--- config.mk ---
export PLATFORM = asap7
export DESIGN_NAME = vector_mem
export DESIGN_NICKNAME = d
export VERILOG_FILES = /design/src/rtl/vector_mem.sv
export SDC_FILE = /design/constraint.sdc
export NUM_CORES = 2
export LEC_CHECK = 0
export ABC_AREA = 1
export BUFFER_PORTS_ARGS = -buffer_cell BUFx2_ASAP7_75t_R
export CORE_UTILIZATION = 50
export CORNER = TC
export CTS_CLUSTER_DIAMETER = 30
export CTS_CLUSTER_SIZE = 25
export DETAILED_ROUTE_END_ITERATION = 8
export GPL_ROUTABILITY_DRIVEN = 1
export GPL_TIMING_DRIVEN = 0
export PLACE_DENSITY = 0.68
export SKIP_CTS_REPAIR_TIMING = 1
export SYNTH_ARGS = -nofsm -noshare
export SYNTH_HDL_FRONTEND = slang
export SYNTH_SLANG_ARGS = --single-unit
--- constraint.sdc ---
# times in ps, capacitances in fF
create_clock -name clk -period 875 [get_ports clk]
set_clock_uncertainty 20 [all_clocks]
set_input_delay 87.5 -clock clk [delete_from_list [all_inputs] [get_ports clk]]
set_output_delay 87.5 -clock clk [all_outputs]
set_load 1 [all_outputs]
--- src/rtl/vector_mem.sv ---
// Vector storage: DEPTH x WIDTH RAM, one write port, one registered read port.
// No reset on the array or read register so it maps onto block RAM.
// Ports: clk; we/waddr/wdata write port; re/raddr read request, rdata valid
// the cycle after re.
module vector_mem #(
  parameter int unsigned DEPTH = 256,
  parameter int unsigned WIDTH = 15
) (
  input  logic                     clk,
  input  logic                     we,
  input  logic [$clog2(DEPTH)-1:0] waddr,
  input  logic [WIDTH-1:0]         wdata,
  input  logic                     re,
  input  logic [$clog2(DEPTH)-1:0] raddr,
  output logic [WIDTH-1:0]         rdata
);

  logic [WIDTH-1:0] mem [DEPTH];

  // Read-during-write to the same address returns the old contents
  always_ff @(posedge clk) begin
    if (we) mem[waddr] <= wdata;
    if (re) rdata <= mem[raddr];
  end

endmodule

# ---- Yosys cells after proc, flatten, opt, wreduce, memory -nomap -nowiden
# Memories as Yosys holds them, arrays and structs flattened. A register that Yosys moved wholly into a read port is not among the register bits.
# Index checks and enable logic that the tools add are counted.
# W data, S select, Z words.
dict set report word_totals {
  reg_bits 0
  output_inout_bits 15
  wordCells 3
  ram_bits 3840
  in_bits 34
  mem_count 1
}
dict set report classes {
  mux 2
}
# memory depth width read_ports rd_ports_with_merged_regs wr line_no
set mem_list {}
lappend mem_list {mem 256 15 1 1 1 18} ;# logic [WIDTH-1:0] mem [DEPTH];
# op count
set ops {}
lappend ops {{$mux W1} 2}

# ---- Logic depth before layout (Yosys ltp)
dict set report depth {
  word_depth 2
  mapped_depth 15
  depth_no_buf 11
}

# ---- Least setup slack after synthesis
# OpenSTA, ideal clock, no wires.
dict set report synth_path {
  kind {input -> register}
  start {in waddr[2]}
  end {mem mem[154][1]}
  arrival_ps 324.0
  setup_time_ps 18.0
  stages 10
  required_ps 837.0
  setup_slack_ps 513.0
  n_path_buf 4
  path_cell_list {BUFx3 > INVx1 > AND3x1 > AND3x1 > BUFx3 > BUFx6f > NAND2x1 > BUFx3 > NAND2x1 > OA21x2}
}
# item line_no
set synth_lines {}
lappend synth_lines {{start, declared} 11} ;# input logic [$clog2(DEPTH)-1:0] waddr,
lappend synth_lines {{end, declared} 18}
# No word-level cell before the write port.

==> run metrics <==
IO Pins 49; Tcrit/Tclk final between 60% and 70%; Total Routing Usage GR between 30% and 40%; # setup viols final 0; worst reg2reg setup slack roughly 510 ps; Worst Setup EP rdata[8]$_DFFE_PP_; Pwr Density 4188 mW/mm^2; register area share after synthesis approximately two fifths; Worst Path Required around 990 ps; post-route ant nets 0; reg2reg end rdata[8]$_DFFE_PP_; fmax 1808 MHz; input/output buffers 35; CP endpoint kind register; P_leak about 2700 nW; crit path from raddr[0]; status complete, but fails checks; effective utilization at floorplan roughly 50%; pre-CTS WS 265.0 ps; largest family of logic cells by synthesized area compound AO/OA/AOI/OAI gates; Die Wd approximately 76 microns; drt pass-1 iters 6; Peak supply drop 2.815 mV; layout net count 22,260; full die area 0.005794 sq mm; syn_nets ~22,000; post-synthesis adder-cell area fraction 0%; class of the most critical setup path input port to register; Simple-Gate Fraction of Synth Area 18.85%; Num CTS Buffers 176; post-detail-place hpwl 116.7 mm; final wirelength 171.1 mm; post-synthesis compound-gate area fraction 31.73%; largest net degree at the start of global routing 26; CTS root buf BUFx16f; DR DRC count 0; xor and xnor area share after synthesis 0%; worst r2r path cells 12; Fin. Hold Viols 0; Worst slew margin -0.3331%; Routed WL per cell ~7.4 microns; Slew Viols, Final 2; Overflow after GRT 0; clock transition at the registers of the reported paths 25 ps; reg2reg start mem[194][8]$_DFFE_PP_; synthesized area about 0.0027 sq mm; Seq cells post-synth 3,855; crit path max fanout 10; Avg Synthesized Cell Area about 0.12 sq um; n_diodes 0; CTS tree done; Max Cap Viol 0; number of library cell types mapped by synthesis 29; worst slew pin tran 321.1 ps; Die Y around 76 microns; DR iter-0 viols 7,524; RSZ-0062 raised after global routing no; core area 0.005481 sq mm; min Tclk post-route 553.0 ps; Syn Inst Count 22,010; row count 274; share of cells above drive strength 1 27.85%; Fillers 28,820; CP Launch Type input port; final setup margin between 300 and 400 ps; first-pass GRT wire length 201.9 mm; total negative slack 0 ps; Clock H-tree levels 4; via count 257,000; Yosys warning total 1; Area Growth Syn to Fin 3.845%; vias per cell 11.14; vias in the first global route 180,500; latest clock arrival within the worst-skew pair approximately 150 ps; Placer Congestion 0.8866; critical path data arrival time 663 ps; CTS max path bufs 4; failing checks slew limit; HP Class input port to register; clk sinks slightly below 4,000
[power breakdown]
| group | leakage, nW | internal (mW) | switching, mW |
|---|---|---|---|
| sequential | 835 | 5.62 | 0.162 |
| combinational | 1730 | 0.736 | 1.50 |
| clock | 127 | 2.00 | 1.93 |
[through the flow]
step,power [mW],hold WS [ps],std cells,area [sq um],utilization (%)
2_1_floorplan,7.300,43.37,22010,2747,-
3_3_place_gp,8.014,44.15,22870,2774,50.60
3_5_place_dp,8.021,44.40,22870,2774,50.60
4_1_cts,11.61,-65.65,23060,2852,52.03
5_1_grt,11.81,0.1649,23060,2853,52.05
6_report,11.95,8.588,23060,2853,52.05
[logic make-up (layout without fill, tap and decap cells)]
logic type,count (synthesis),count (layout)
flip-flops,3855,3855
AO/OA/AOI/OAI,8643,8643
AND/OR/NAND/NOR,5897,5897
buffers and inverters,3613,3845
[registers in the layout, indices dropped and copies added (netlist names)]
| signal | count |
|---|---|
| mem | 3840 |
| rdata | 15 |
[placed cells by master, fill, tap and decap left out, types with 37 or more instances in the layout]
master | Yosys | final
BUFx6f | 48 | 48
BUFx24 | 0 | 162
AND3x1 | 44 | 44
AO21x1 | 2995 | 2995
AOI21x1 | 552 | 552
OAI21x1 | 1380 | 1380
INVx1 | 1524 | 1524
OA21x2 | 3634 | 3634
BUFx4 | 37 | 37
BUFx4f | 51 | 51
BUFx2 | 1605 | 1649
BUFx5 | 46 | 46
DFFHQNx1 | 3855 | 3855
OR2x2 | 160 | 160
BUFx3 | 291 | 291
NAND2x1 | 2999 | 2999
NOR2x1 | 2561 | 2561
AND2x2 | 77 | 77
AOI211x1 | 47 | 47
[critical path: stages]
cell and delay (ps):
BUFx6f 17, BUFx4f 33, BUFx2 81, BUFx2 117, AOI211x1 57, OAI21x1 25, OAI21x1 19, OAI21x1 40
OAI21x1 23, NOR2x1 35, OAI21x1 15, BUFx2 23, OAI21x1 11, BUFx2 19
[layer usage]
| layer | routed length (microns) | GRT usage, % | up-vias |
|---|---|---|---|
| M1 | - | - | 71690 |
| M7 | 1004 | 1.355 | - |
| M3 | 63350 | 53.55 | 36970 |
| M6 | 5382 | 6.611 | 336 |
| M4 | 41570 | 32.73 | 10200 |
| M2 | 37940 | 53.91 | 135200 |
| M5 | 21860 | 25.08 | 2560 |
[cell type report]
type                       count  area [sq um]  area share (%)
buffer                      2086         166.6           5.839
clock buffer                 179         76.31           2.675
clock inverter                 9         2.070         0.07258
inverter                    1527         66.94           2.346
multi-input combinational  14540          1389           48.71
sequential                  3855          1124           39.41
tap                          824         24.03          0.8423
timing repair buffer          44         3.208          0.1124
[how the worst min path moves through the flow]
stage	startpoint	endpoint	depth (start not counted)
detailed placement	mem[212][4]$_DFFE_PP_	mem[212][4]$_DFFE_PP_	2
floorplan	mem[100][10]$_DFFE_PP_	mem[100][10]$_DFFE_PP_	2
global route	raddr[6]	rdata[5]$_DFFE_PP_	5
global placement	mem[88][14]$_DFFE_PP_	mem[88][14]$_DFFE_PP_	2
finish	raddr[6]	rdata[12]$_DFFE_PP_	5
CTS	re	rdata[8]$_DFFE_PP_	3
[cells in the mapped netlist]
cell type,instances,area (sq um)
AO22x1,4,0.5249
NOR3x1,28,4.491
INVx6,1,0.1166
AND2x2,77,6.736
OAI21x1,1380,161.0
BUFx8,1,0.1750
OA22x2,2,0.2916
BUFx6f,48,6.998
AOI211x1,47,8.223
OR3x1,28,2.449
AO21x1,2995,262.0
INVx5,1,0.1021
AOI21x1,552,64.39
OA21x2,3634,370.9
INVx2,1,0.05832
INVx1,1524,66.66
AOI22x1,9,1.312
OAI22x1,20,2.916
BUFx4,37,3.776
BUFx2,1605,117.0
NAND2x1,2999,262.4
BUFx5,46,5.365
OR2x2,160,14.00
DFFHQNx1,3855,1124
BUFx12f,7,1.837
BUFx3,291,25.46
NOR2x1,2561,224.0
BUFx4f,51,5.949
AND3x1,44,3.849
Power figures use the tool's default switching activity.
